$ cat src/rtl/stat_uart_reporter.sv
// stat_uart_reporter: snapshots the total/correct counters on req or a periodic tick and
// sends "T=xxxxxxxx C=xxxxxxxx\r\n" on an 8N1 UART line.
module stat_uart_reporter #(
    parameter int CLK_FREQ      = 50_000_000,
    parameter int BAUD          = 115_200,
    parameter int REPORT_PERIOD = 0
) (
    input  logic        clk,
    input  logic        rst_n,
    input  logic [31:0] total,
    input  logic [31:0] correct,
    input  logic        req,
    output logic        uart_tx,
    output logic        busy,
    output logic        done
);
    localparam int BIT_DIV = CLK_FREQ / BAUD;
    localparam int BW = $clog2(BIT_DIV);
    localparam int PW = REPORT_PERIOD > 1 ? $clog2(REPORT_PERIOD) : 1;
    localparam logic [BW-1:0] BIT_LAST = BW'(BIT_DIV - 1);
    localparam logic [PW-1:0] PER_LAST = PW'(REPORT_PERIOD > 0 ? REPORT_PERIOD - 1 : 0);

    typedef enum logic [1:0] {IDLE, START, DATA, STOP} state_t;

    state_t        state_q, state_d;
    logic [BW-1:0] baud_q, baud_d;
    logic [2:0]    bit_q, bit_d;
    logic [4:0]    char_q, char_d;
    logic [PW-1:0] per_q, per_d;
    logic [31:0]   tot_q, cor_q;
    logic          tx_q, tx_d, busy_q, done_q;
    logic          tick, trig, load, bit_end;
    logic [31:0]   src;
    logic [2:0]    k;
    logic [3:0]    nib;
    logic [7:0]    hex, ch;

    assign tick    = REPORT_PERIOD != 0 && per_q == PER_LAST;
    assign per_d   = (REPORT_PERIOD == 0 || tick) ? '0 : per_q + 1'b1;
    assign trig    = req | tick;
    assign load    = state_q == IDLE && trig;
    assign bit_end = baud_q == BIT_LAST;

    // Characters 2..9 are total's nibbles, 13..20 are correct's, both MSB first.
    always_comb begin
        k   = char_q < 5'd11 ? 3'(char_q - 5'd2) : 3'(char_q - 5'd13);
        src = char_q < 5'd11 ? tot_q : cor_q;
        nib = 4'(src >> (5'd28 - {k, 2'b00}));
        hex = nib < 4'd10 ? 8'h30 + {4'h0, nib} : 8'h37 + {4'h0, nib};
        ch  = char_q == 5'd0  ? "T" :
              char_q == 5'd1  ? "=" :
              char_q == 5'd10 ? " " :
              char_q == 5'd11 ? "C" :
              char_q == 5'd12 ? "=" :
              char_q == 5'd21 ? 8'h0D :
              char_q == 5'd22 ? 8'h0A : hex;
    end

    always_comb begin
        state_d = state_q;
        baud_d  = bit_end ? '0 : baud_q + 1'b1;
        bit_d   = bit_q;
        char_d  = char_q;
        case (state_q)
            IDLE: begin
                baud_d = '0;
                if (trig) begin
                    state_d = START;
                    char_d  = '0;
                end
            end
            START: if (bit_end) begin
                state_d = DATA;
                bit_d   = '0;
            end
            DATA: if (bit_end) begin
                bit_d = bit_q + 1'b1;
                if (bit_q == 3'd7) state_d = STOP;
            end
            STOP: if (bit_end) begin
                state_d = char_q == 5'd22 ? IDLE : START;
                char_d  = char_q + 1'b1;
            end
            default: state_d = IDLE;
        endcase
        tx_d = state_q == START ? 1'b0 : state_q == DATA ? ch[bit_q] : 1'b1;
    end

    // Outputs are registered from the state, so the pin lags the FSM by one cycle.
    always_ff @(posedge clk or negedge rst_n) begin
        if (!rst_n) begin
            state_q <= IDLE;
            baud_q  <= '0;
            bit_q   <= '0;
            char_q  <= '0;
            per_q   <= '0;
            tot_q   <= '0;
            cor_q   <= '0;
            tx_q    <= 1'b1;
            busy_q  <= 1'b0;
            done_q  <= 1'b0;
        end else begin
            state_q <= state_d;
            baud_q  <= baud_d;
            bit_q   <= bit_d;
            char_q  <= char_d;
            per_q   <= per_d;
            if (load) begin
                tot_q <= total;
                cor_q <= correct;
            end
            tx_q   <= tx_d;
            busy_q <= state_q != IDLE;
            done_q <= busy_q && state_q == IDLE;
        end
    end

    assign uart_tx = tx_q;
    assign busy    = busy_q;
    assign done    = done_q;
endmodule

$ cat config.mk
export PLATFORM = ihp-sg13g2
export DESIGN_NAME = stat_uart_reporter
export DESIGN_NICKNAME = d
export VERILOG_FILES = /design/src/rtl/stat_uart_reporter.sv
export SDC_FILE = /design/constraint.sdc
export NUM_CORES = 1
export LEC_CHECK = 0
export BUFFER_PORTS_ARGS = -buffer_cell sg13g2_buf_2
export CORE_UTILIZATION = 58
export DETAILED_ROUTE_END_ITERATION = 6
export HOLD_SLACK_MARGIN = 0.12
export MAX_ROUTING_LAYER = Metal4
export PLACE_DENSITY = 0.82
export SYNTH_ARGS = -nofsm -noshare
export SYNTH_HDL_FRONTEND = slang
export SYNTH_SLANG_ARGS = --single-unit
$ cat constraint.sdc
create_clock -name clk -period 2.2 [get_ports clk]
set_clock_uncertainty 0.15 [all_clocks]
set_input_delay 0.11 -clock clk [delete_from_list [all_inputs] [get_ports clk]]
set_output_delay 0.11 -clock clk [all_outputs]
set_load 0.05 [all_outputs]
==> results of run 1 <==
## layout make-up
cell class / count / area, sq um / area share [%]
clock inverters: 10 / 54.4 / 0.487
repair buffers: 204 / 2220 / 19.9
inverters: 19 / 105 / 0.942
clock buffers: 17 / 392 / 3.51
multi-input cells: 368 / 4190 / 37.5
flip-flops and latches: 86 / 4210 / 37.7
## path summary, 6_finish.rpt
check / endpoint / slack, ns / from / cells past startpoint
max reg2reg: uart_tx / 0.13 / char_q[3] / 12
min in group asynchronous: cor_q[25] / 0.21 / rst_n / 2
max: uart_tx / 0.13 / char_q[3] / 12
max in group asynchronous: tot_q[11] / 0.94 / rst_n / 5
min: done / 0.12 / busy / 1
min reg2reg: done / 0.12 / busy / 1
## layout by cell type (no fill, tap or decap), types with 14 or more instances in the layout
cell	count
a21o_1	22
nand3_1	14
dfrbpq_1	86
a22oi_1	15
a21oi_1	27
buf_1	61
mux2_1	70
dlygate4sd3_1	66
nor2_1	34
inv_1	28
buf_8	16
nand2_1	21
nand2b_1	15
nor3_1	20
buf_2	77
o21ai_1	62
## power groups by stage
stage | sequential [mW] | combinational [mW] | clock [mW]
finish | 2.08 | 0.140 | 0.980
global route | 2.08 | 0.149 | 1.05
CTS | 2.08 | 0.138 | 0.994
detailed placement | 2.11 | 0.0658 | 0
global placement | 2.11 | 0.0636 | 0
floorplan | 2.11 | 0.0000665 | 0
## flip-flops by register name, indices dropped and copies added, names as in the netlist
name     count
baud_q       9
bit_q        3
busy         1
char_q       5
cor_q       32
done         1
state_q      2
tot_q       32
uart_tx      1
## cells by family (layout without fill, tap and decap cells)
group / count (synthesis) / after routing / synth area share [%]
AOI/OAI and AO/OA: 137 / 137 / 15.6
muxes: 70 / 70 / 14.1
DFF: 86 / 86 / 46.8
buffers and inverters: 59 / 250 / 6.77
xor gates and xnor gates: 12 / 12 / 1.93
and+or+nand+nor: 149 / 149 / 14.8
## synth_stat cells, types with 7 or more instances
library cell	instances
a22oi_1	15
and2_1	12
nor2_1	34
dfrbpq_1	86
inv_1	18
a21oi_1	27
nand2_1	21
buf_8	7
nand2b_1	15
mux2_1	70
a21o_1	22
nand3_1	14
a221oi_1	9
o21ai_1	62
nor3_1	20
buf_4	7
buf_1	19
## critical path, stage by stage (launching register included)
cell and delay (ns):
dfrbpq_1 0.20, buf_2 0.13, buf_1 0.11, buf_1 0.19, o21ai_1 0.10, a21o_1 0.12
a21o_1 0.12, a221oi_1 0.26, nor2_1 0.14, o21ai_1 0.07, mux2_1 0.12, a21oi_1 0.06
a221oi_1 0.15
## through the flow
stage	std cells	hold slack [ns]	area, sq um
after CTS	703	0.124	11200
after global placement	610	0.106	9640
final	704	0.121	11200
after global routing	704	0.136	11200
after detailed placement	610	0.113	9640
after floorplan	513	0.0570	9010
## per-layer routing
layer   global-route usage (%)  vias to the layer above  part of all wire (%)  routed length, microns
Metal1                       -                     2252                     -                       -
Metal2                    29.0                     2188                    52                   10500
Metal3                    15.3                      243                    41                    8300
Metal4                   0.462                        0                   6.6                    1330
Metal5                       -                        -                     0                       0
## what timing repair did
item / CTS / global route
endpoints found under the setup margin: 0 / 1
hold buffers: 66 / 0
setup buffers: 0 / 1
hold endpoints to repair: 94 / 0
==> metrics.md, run 1 <==
| Metric | Value |
|---|---|
| CTS Buf Count | 17 |
| Worst hold path class | reg -> reg |
| Die H | 160 microns |
| Top-area cell type share of the netlist area | 46.8% |
| CTS tree | done |
| N_diodes | 0 |
| Cell variety after synth | 36 |
| Initial antenna violation count | 0 |
| Row count | 32 |
| Die ar. | 0.0255 sq mm |
| CORE AREA | 0.0150 sq mm |
| Static leakage | 333 nW |
| Area contributors post-synth | dfrbpq_1, mux2_1, o21ai_1, a21o_1, nor2_1 |
| Fmax | 0.483 GHz |
| Worst Max-Slew Pin Slew | 0.331 ns |
| Vias in the first global route | 4608 |
| Clk slew on worst S/H paths | 0.04 ns |
| Sw Share | 14.4% |
| Port bufs | 69 |
| Post-synthesis sequential area ratio | 46.8% |
| Main synth FF type | dfrbpq_1 |
| RD Place Congestion | 0.642 |
| Slew Limit Fails | 0 |
| Pin count of the biggest net entering global routing | 17 |
| Share of post-route cells with drive strength above 1 | 15.3% |
| Slew HR | 86.8% |
| Pwr Density | 287 mW/mm^2 |
| Total track usage | 15.0% |
| First-pass GRT wire length | 31600 microns |
| Syn_nets | 580 |
| Pins over their fanout limit | 1 |
| P_int | 2.74 mW |
| Nets | 763 |
| Final period util | 94.1% |
| Syn Std Cell Area | 0.00901 sq mm |
| Well Taps | 0 |
| DP HPWL | 14400 microns |
| Worst vdd ir | 6.79 mV |
| Synth Register Bits | 86 |
| Final antenna-violating net count | 0 |
| Unrepaired setup endpoints after global routing | no |
| Synthesized area per cell | 17.6 sq um |
| Gate count of the mapped netlist | 513 |
| Root buffer cell | buf_4 |
| Post-cts sizing count | 0 |
| Crit Path Category | reg -> reg |
| Max-cap viol count | 0 |
| Final Worst Setup Slack | 0.130 ns |
| Final core utilization | 74.3% |
| Final setup violation count | 0 |
| Setup TNS | 0 ns |
| Seq pwr share | 65.0% |
| Vias post-DR | 4683 |
| 1st-iter DRT viols | 470 |
| Final Hold Viols | 0 |
| Clock sink total | 86 |
| Synthesis Warnings | 1 |
| Length of the first detailed-routing pass in iterations | 5 |
| Area growth from synthesis to layout | 24.0% |
| CTS max path bufs | 2 |
| Status | complete, but fails checks |
| CP startpoint kind | flop |
| Die W | 160 microns |
| Data required time of the worst path | 2.25 ns |
| NetSw | 0.462 mW |
| WL per Instance | 28.6 microns |
| Worst-Skew Late Latency | 0.33 ns |
| Initial core utilization | 59.9% |
| Max Fanout on Critical Path | 8 |
| Fillers | 618 |
| Fin crit period | 2.07 ns |
| Comb pwr share | 4.4% |
| H-tree Lvls | 4 |
| Tot Pwr | 3.20 mW |
| Critical path arrival | 2.12 ns |
| Vias/cell | 6.65 |
| Failing checks | fanout limit |
| Clock Power Share | 30.6% |
| Place WS | 0.144 ns |
| Final WL | 20200 microns |
| Drc violations | 0 |
| Post-synth top area cell | dfrbpq_1 |
| CP Capture Type | flop |
| Io pins | 70 |
| Total congestion overflow | 0 |
(Power assumes the default switching activity.)
==> inputs of run 2 (changes only) <==
--- a/config.mk
+++ b/config.mk
@@ -6,10 +6,10 @@
 export NUM_CORES = 1
 export LEC_CHECK = 0
 export BUFFER_PORTS_ARGS = -buffer_cell sg13g2_buf_2
+export CAP_MARGIN = 20
 export CORE_UTILIZATION = 58
 export DETAILED_ROUTE_END_ITERATION = 6
 export HOLD_SLACK_MARGIN = 0.12
-export MAX_ROUTING_LAYER = Metal4
 export PLACE_DENSITY = 0.82
 export SYNTH_ARGS = -nofsm -noshare
 export SYNTH_HDL_FRONTEND = slang
==> constraint.sdc (replaced) <==
create_clock -name clk -period 2 [get_ports clk]
set_clock_uncertainty 0.15 [all_clocks]
set_input_delay 0.1 -clock clk [delete_from_list [all_inputs] [get_ports clk]]
set_output_delay 0.1 -clock clk [all_outputs]
set_load 0.05 [all_outputs]
==> metrics.md, run 2 (synthesis results as in run 1) <==
| Metric | Value |
|---|---|
| Flop2flop setup slack | 0.06 ns (was 0.13 ns) |
| Die ar. | 0.0255 sq mm (unchanged) |
| Nets | 785 (was 763) |
| Worst vdd ir | 4.38 mV (was 6.79 mV) |
| Pins over their fanout limit | 1 (unchanged) |
| Fillers | 585 (was 618) |
| Max-cap viol count | 0 (unchanged) |
| Io pins | 70 (unchanged) |
| Critical R2R Launch | char_q[4] (was char_q[3]) |
| Row count | 32 (unchanged) |
| Vias/cell | 6.70 (was 6.65) |
| Worst hold path class | reg -> reg (unchanged) |
| Top layer in use | Metal5 (was Metal4) |
| DP Area | 0.00975 sq mm (was 0.00964 sq mm) |
| Drc violations | 0 (unchanged) |
| Status | complete, but fails checks (unchanged) |
| CTS max path bufs | 2 (unchanged) |
| CP startpoint kind | flop (unchanged) |
| Well Taps | 0 (unchanged) |
| Port bufs | 69 (unchanged) |
| Slew Limit Fails | 0 (unchanged) |
| 1st-iter DRT viols | 508 (was 470) |
| CP max-delay cell | a221oi_1 (unchanged) |
| Metal2 wire length | 11000 microns (was 10500 microns) |
| Data required time of the worst path | 2.06 ns (was 2.25 ns) |
| Clk slew on worst S/H paths | 0.04 ns (about the same) |
| Critical path arrival | 2.01 ns (was 2.12 ns) |
| RD Place Congestion | 0.529 (was 0.642) |
| Commonest non-fill, non-tap cells in the layout | buf_2, dfrbpq_1, mux2_1, buf_1, dlygate4sd3_1 (was dfrbpq_1, buf_2, mux2_1, dlygate4sd3_1, o21ai_1) |
| Worst hold endpoint | done (unchanged) |
| Share of post-route cells with drive strength above 1 | 18.0% (was 15.3%) |
| Initial core utilization | 59.9% (unchanged) |
| N_diodes | 0 (unchanged) |
| Worst path cell trace | buf_2 -> nor2_2 -> nand3_1 -> a21o_2 -> a221oi_1 -> nor4_2 -> nor3_1 -> o21ai_1 -> o21ai_1 -> a221oi_1 (was buf_2 -> buf_1 -> buf_1 -> o21ai_1 -> a21o_1 -> a21o_1 -> a221oi_1 -> nor2_1 -> o21ai_1 -> mux2_1 -> a21oi_1 -> a221oi_1) |
| CTS tree | done (unchanged) |
| Final antenna-violating net count | 0 (unchanged) |
| WL per Instance | 29.8 microns (was 28.6 microns) |
| Static leakage | 327 nW (was 333 nW) |
| Vias post-DR | 4861 (was 4683) |
| Hold_sp | busy (unchanged) |
| Slew HR | 83.6% (was 86.8%) |
| Final period util | 97.2% (was 94.1%) |
| Final instance area | 0.0114 sq mm (was 0.0112 sq mm) |
| CTS Buf Count | 17 (unchanged) |
| Hold depth | 1 (unchanged) |
| Root buffer cell | buf_4 (unchanged) |
| Clock sink total | 86 (unchanged) |
| FF+latch area | 0.00422 sq mm (was 0.00421 sq mm) |
| Largest registers | cor_q: 32 flops, tot_q: 32 flops, baud_q: 9 flops (unchanged) |
| Crit Path Category | reg -> reg (unchanged) |
| H-tree Lvls | 4 (unchanged) |
| DP HPWL | 14800 microns (was 14400 microns) |
| Inst Count DP | 621 (was 610) |
| Worst r2r path cells | 10 (was 12) |
| Fin cells | 726 (was 704) |
| Total track usage | 11.4% (was 15.0%) |
| Final setup violation count | 0 (unchanged) |
| Reg-to-reg critical path endpoint | uart_tx (unchanged) |
| Die W | 160 microns (unchanged) |
| Pwr Density | 309 mW/mm^2 (was 287 mW/mm^2) |
| Area of the multi-input gates | 0.00419 sq mm (about the same) |
| Most common cell after layout, fill and taps aside | buf_2 (was dfrbpq_1) |
| Fin crit period | 1.94 ns (was 2.07 ns) |
| Failing checks | fanout limit (unchanged) |
| Total congestion overflow | 0 (unchanged) |
| Worst-Skew Late Latency | 0.35 ns (was 0.33 ns) |
| Worst Max-Slew Pin Slew | 0.411 ns (was 0.331 ns) |
| Final WL | 21600 microns (was 20200 microns) |
| Pin count of the biggest net entering global routing | 17 (unchanged) |
| Tot Pwr | 3.53 mW (was 3.20 mW) |
| Die H | 160 microns (unchanged) |
| Setup TNS | 0 ns (unchanged) |
| Routed wl Metal3 | 8570 microns (was 8300 microns) |
| Metal4 WL post-DR | 2050 microns (was 1330 microns) |
| Max Fanout on Critical Path | 8 (unchanged) |
| Length of the first detailed-routing pass in iterations | 5 (unchanged) |
| Final core utilization | 76.0% (was 74.3%) |
| Initial antenna violation count | 0 (unchanged) |
| Final Hold Viols | 0 (unchanged) |
| CP max stage delay | 0.24 ns (was 0.26 ns) |
| Vias in the first global route | 4638 (was 4608) |
| Area growth from synthesis to layout | 26.8% (was 24.0%) |
| CP Capture Type | flop (unchanged) |
| Fmax | 0.515 GHz (was 0.483 GHz) |
| CORE AREA | 0.0150 sq mm (unchanged) |
| First-pass GRT wire length | 32700 microns (was 31600 microns) |
[run 2: layer usage]
metal / up-vias / GRT usage, %
Metal4: 10 / 1.05
Metal5: - / 0
Metal1: 2297 / -
Metal3: 302 / 15.6
Metal2: 2252 / 30.9
[run 2: layout make-up]
type | instances | area share, %
Sequential cell | 86 | 37.0
Multi-Input combinational cell | 368 | 36.7
Timing Repair Buffer | 226 | 21.5
Clock buffer | 17 | 3.43
Inverter | 19 | 0.937
Clock inverter | 10 | 0.477
[run 2: critical path, delay by kind of cell, from the launching register on]
family	cells	cell delay (ns)
AO/OA/AOI/OAI	5	0.74
AND/OR/NAND/NOR	4	0.57
flip-flops	1	0.21
buffers and inverters	1	0.13
[run 2: timing repair]
action                                  4_1_cts  5_1_grt
endpoints found under the hold margin        91        0
resized for setup                             0       22
endpoints found under the setup margin        0        1
hold buffers                                 66        0
setup buffers                                 0       12
[run 2: power breakdown]
| group | switching [mW] | internal (mW) |
|---|---|---|
| Sequential | 0 | 2.29 |
| Combinational | 0.0518 | 0.105 |
| Clock | 0.464 | 0.619 |
| Total | 0.516 | 3.02 |
[run 2: stage by stage]
stage          hold slack, ns  worst slack [ns]
2_1_floorplan          0.0470             0.270
3_3_place_gp            0.109             0.108
3_5_place_dp            0.114            0.0437
4_1_cts                 0.124            0.0150
5_1_grt                 0.126           -0.0204
6_report                0.122            0.0567
[run 2: worst max path at each step]
stage	endpoint	slack, ns	from	depth (start not counted)
floorplan	uart_tx	0.27	char_q[1]	12
global placement	uart_tx	0.11	char_q[0]	10
detailed placement	uart_tx	0.04	char_q[1]	10
CTS	uart_tx	0.01	char_q[0]	10
global route	uart_tx	-0.02	char_q[4]	10
finish	uart_tx	0.06	char_q[4]	10
==> inputs of run 3 (changes only) <==
--- a/config.mk
+++ b/config.mk
@@ -7,10 +7,11 @@
 export LEC_CHECK = 0
 export BUFFER_PORTS_ARGS = -buffer_cell sg13g2_buf_2
 export CAP_MARGIN = 20
-export CORE_UTILIZATION = 58
+export CORE_UTILIZATION = 60
+export CTS_BUF_LIST = sg13g2_buf_2
 export DETAILED_ROUTE_END_ITERATION = 6
 export HOLD_SLACK_MARGIN = 0.12
-export PLACE_DENSITY = 0.82
+export PLACE_DENSITY = 0.84
 export SYNTH_ARGS = -nofsm -noshare
 export SYNTH_HDL_FRONTEND = slang
 export SYNTH_SLANG_ARGS = --single-unit
==> metrics.md, run 3 (synthesis results as in run 1) <==
| Metric | Value |
|---|---|
| Seq pwr share | 75.3% (was 64.9%) |
| Final antenna-violating net count | 0 (unchanged) |
| CTS Buf Count | 17 (unchanged) |
| Area growth from synthesis to layout | 28.8% (was 26.8%) |
| Clk slew on worst S/H paths | 0.08 ns (was 0.04 ns) |
| Pwr Density | 260 mW/mm^2 (was 309 mW/mm^2) |
| Routed wl Metal3 | 8730 microns (was 8570 microns) |
| Hold depth | 1 (unchanged) |
| Final setup violation count | 1 (was 0) |
| Max-cap viol count | 0 (unchanged) |
| Final core utilization | 78.7% (was 76.0%) |
| Die H | 158 microns (was 160 microns) |
| Comb pwr share | 5.7% (was 4.4%) |
| Final period util | 100% (was 97.2%) |
| H-tree Lvls | 4 (unchanged) |
| Fin crit period | 2.01 ns (was 1.94 ns) |
| Failing checks | fanout limit, setup timing (was fanout limit) |
| Hold_sp | busy (unchanged) |
| Static leakage | 304 nW (was 327 nW) |
| Initial core utilization | 61.1% (was 59.9%) |
| Critical R2R Launch | char_q[1] (was char_q[4]) |
| Pins over their fanout limit | 1 (unchanged) |
| CTS max path bufs | 2 (unchanged) |
| First-pass GRT wire length | 31300 microns (was 32700 microns) |
| Nets | 812 (was 785) |
| N_diodes | 0 (unchanged) |
| Slew Limit Fails | 0 (unchanged) |
| Commonest non-fill, non-tap cells in the layout | buf_2, dlygate4sd3_1, dfrbpq_1, buf_1, mux2_1 (was buf_2, dfrbpq_1, mux2_1, buf_1, dlygate4sd3_1) |
| CORE AREA | 0.0147 sq mm (was 0.0150 sq mm) |
| Vias in the first global route | 4588 (was 4638) |
| Final WL | 22400 microns (was 21600 microns) |
| Total congestion overflow | 0 (unchanged) |
| Worst vdd ir | 3.86 mV (was 4.38 mV) |
| CP startpoint kind | flop (unchanged) |
| Final Hold Viols | 0 (unchanged) |
| Sw Share | 14.8% (was 14.6%) |
| Worst hold path class | reg -> reg (unchanged) |
| CP Capture Type | flop (unchanged) |
| Row count | 32 (unchanged) |
| Slew HR | 88.6% (was 83.6%) |
| Port bufs | 69 (unchanged) |
| Vias/cell | 6.76 (was 6.70) |
| Status | complete, but fails checks (unchanged) |
| RD Place Congestion | 0.561 (was 0.529) |
| Length of the first detailed-routing pass in iterations | 5 (unchanged) |
| Drc violations | 0 (unchanged) |
| Clock Power Share | 19.0% (was 30.7%) |
| Fillers | 517 (was 585) |
| Worst hold endpoint | done (unchanged) |
| Flop2flop setup slack | -0.01 ns (was 0.06 ns) |
| Area of the multi-input gates | 0.00422 sq mm (was 0.00419 sq mm) |
| Max Fanout on Critical Path | 6 (was 8) |
| 1st-iter DRT viols | 617 (was 508) |
| Metal2 wire length | 11000 microns (about the same) |
| NetSw | 0.444 mW (was 0.516 mW) |
| Data required time of the worst path | 2.06 ns (about the same) |
| Largest registers | cor_q: 32 flops, tot_q: 32 flops, baud_q: 9 flops (unchanged) |
| WL per Instance | 29.7 microns (was 29.8 microns) |
| Die W | 158 microns (was 160 microns) |
| FF+latch area | 0.00422 sq mm (unchanged) |
| DP HPWL | 14300 microns (was 14800 microns) |
| Fmax | 0.498 GHz (was 0.515 GHz) |
| Share of post-route cells with drive strength above 1 | 18.2% (was 18.0%) |
| Die ar. | 0.0248 sq mm (was 0.0255 sq mm) |
| Critical path arrival | 2.07 ns (was 2.01 ns) |
| Initial antenna violation count | 0 (unchanged) |
| Reg-to-reg critical path endpoint | uart_tx (unchanged) |
| Root buffer cell | buf_2 (was buf_4) |
| Pin count of the biggest net entering global routing | 17 (unchanged) |
| CTS tree | done (unchanged) |
| P_int | 2.57 mW (was 3.02 mW) |
| Most common cell after layout, fill and taps aside | buf_2 (unchanged) |
| Worst Max-Slew Pin Slew | 0.285 ns (was 0.411 ns) |
| Final Worst Setup Slack | -0.00982 ns (was 0.0567 ns) |
| DP Area | 0.00974 sq mm (was 0.00975 sq mm) |
| Vias post-DR | 5094 (was 4861) |
| Final instance area | 0.0116 sq mm (was 0.0114 sq mm) |
| Clock sink total | 86 (unchanged) |
| Crit Path Category | reg -> reg (unchanged) |
| Metal4 WL post-DR | 2520 microns (was 2050 microns) |
| Worst-Skew Late Latency | 0.35 ns (about the same) |
| Io pins | 70 (unchanged) |
| Worst r2r path cells | 12 (was 10) |
| Well Taps | 0 (unchanged) |
| Total track usage | 11.2% (was 11.4%) |
-- run 3: cell count changes in the layout (fill, tap and decap cells not counted), moves of 3 or more --
cell / before / now
a21oi_2: 2 / 5
buf_1: 69 / 76
buf_4: 7 / 2
buf_8: 17 / 4
dlygate4sd3_1: 66 / 85
buf_2: 84 / 103
a21oi_1: 26 / 23
-- run 3: critical path, cell delays in order (launching register included) --
cell and delay (ns):
dfrbpq_2 0.23, buf_1 0.11, buf_1 0.16, buf_2 0.15, nor2b_1 0.16, nand3b_1 0.12
nand3_1 0.07, a21oi_1 0.06, a22oi_1 0.13, nand2b_1 0.12, mux2_1 0.16, a21oi_1 0.07
a221oi_1 0.15
-- run 3: how the worst max path moves through the flow --
stage          startpoint  endpoint  slack [ns]  cells after the start
5_1_grt         char_q[1]   uart_tx       -0.09                     12
2_1_floorplan   char_q[1]   uart_tx        0.27                     12
3_3_place_gp    char_q[3]   uart_tx        0.09                     12
3_5_place_dp    char_q[3]   uart_tx        0.04                     11
6_report        char_q[1]   uart_tx       -0.01                     12
4_1_cts         char_q[4]   uart_tx       0.002                     11
-- run 3: what timing repair did --
action	in CTS	in global routing
hold buffers	72	13
endpoints found under the hold margin	92	13
gates resized for setup	0	27
gates cloned	0	0
pin swaps	1	20
setup buffers	0	21
setup endpoints to repair	1	1
-- run 3: power groups by stage --
stage | Combinational [mW] | Sequential (mW) | Clock, mW
2_1_floorplan | 0.0000665 | 2.32 | 0
3_3_place_gp | 0.0681 | 2.32 | 0
3_5_place_dp | 0.0715 | 2.32 | 0
4_1_cts | 0.150 | 2.27 | 0.559
5_1_grt | 0.181 | 2.26 | 0.642
6_report | 0.172 | 2.27 | 0.573
-- run 3: final cells by class --
class | instances | share of cell area (%)
sequential | 86 | 36.4
multi-input combinational | 368 | 36.4
timing repair buffer | 253 | 24.5
clock buffer | 17 | 1.33
inverter | 19 | 0.923
clock inverter | 10 | 0.469
-- run 3: routing by layer --
layer	up-vias	GRT usage, %	share of wire, %
Metal5	-	0	0.39
Metal2	2336	30.2	49
Metal3	385	16.1	39
Metal1	2353	-	-
Metal4	20	0.222	11
-- run 3: metrics by stage --
step / instances / total power [mW] / worst slack [ns] / setup TNS [ns] / hold WS (ns)
2_1_floorplan: 513 / 2.32 / 0.270 / 0 / 0.0470
3_3_place_gp: 620 / 2.38 / 0.0888 / 0 / 0.108
3_5_place_dp: 620 / 2.39 / 0.0414 / 0 / 0.110
4_1_cts: 719 / 2.98 / 0.00160 / 0 / 0.129
5_1_grt: 753 / 3.09 / -0.0865 / -0.0865 / 0.113
6_report: 753 / 3.01 / -0.00982 / -0.00982 / 0.126
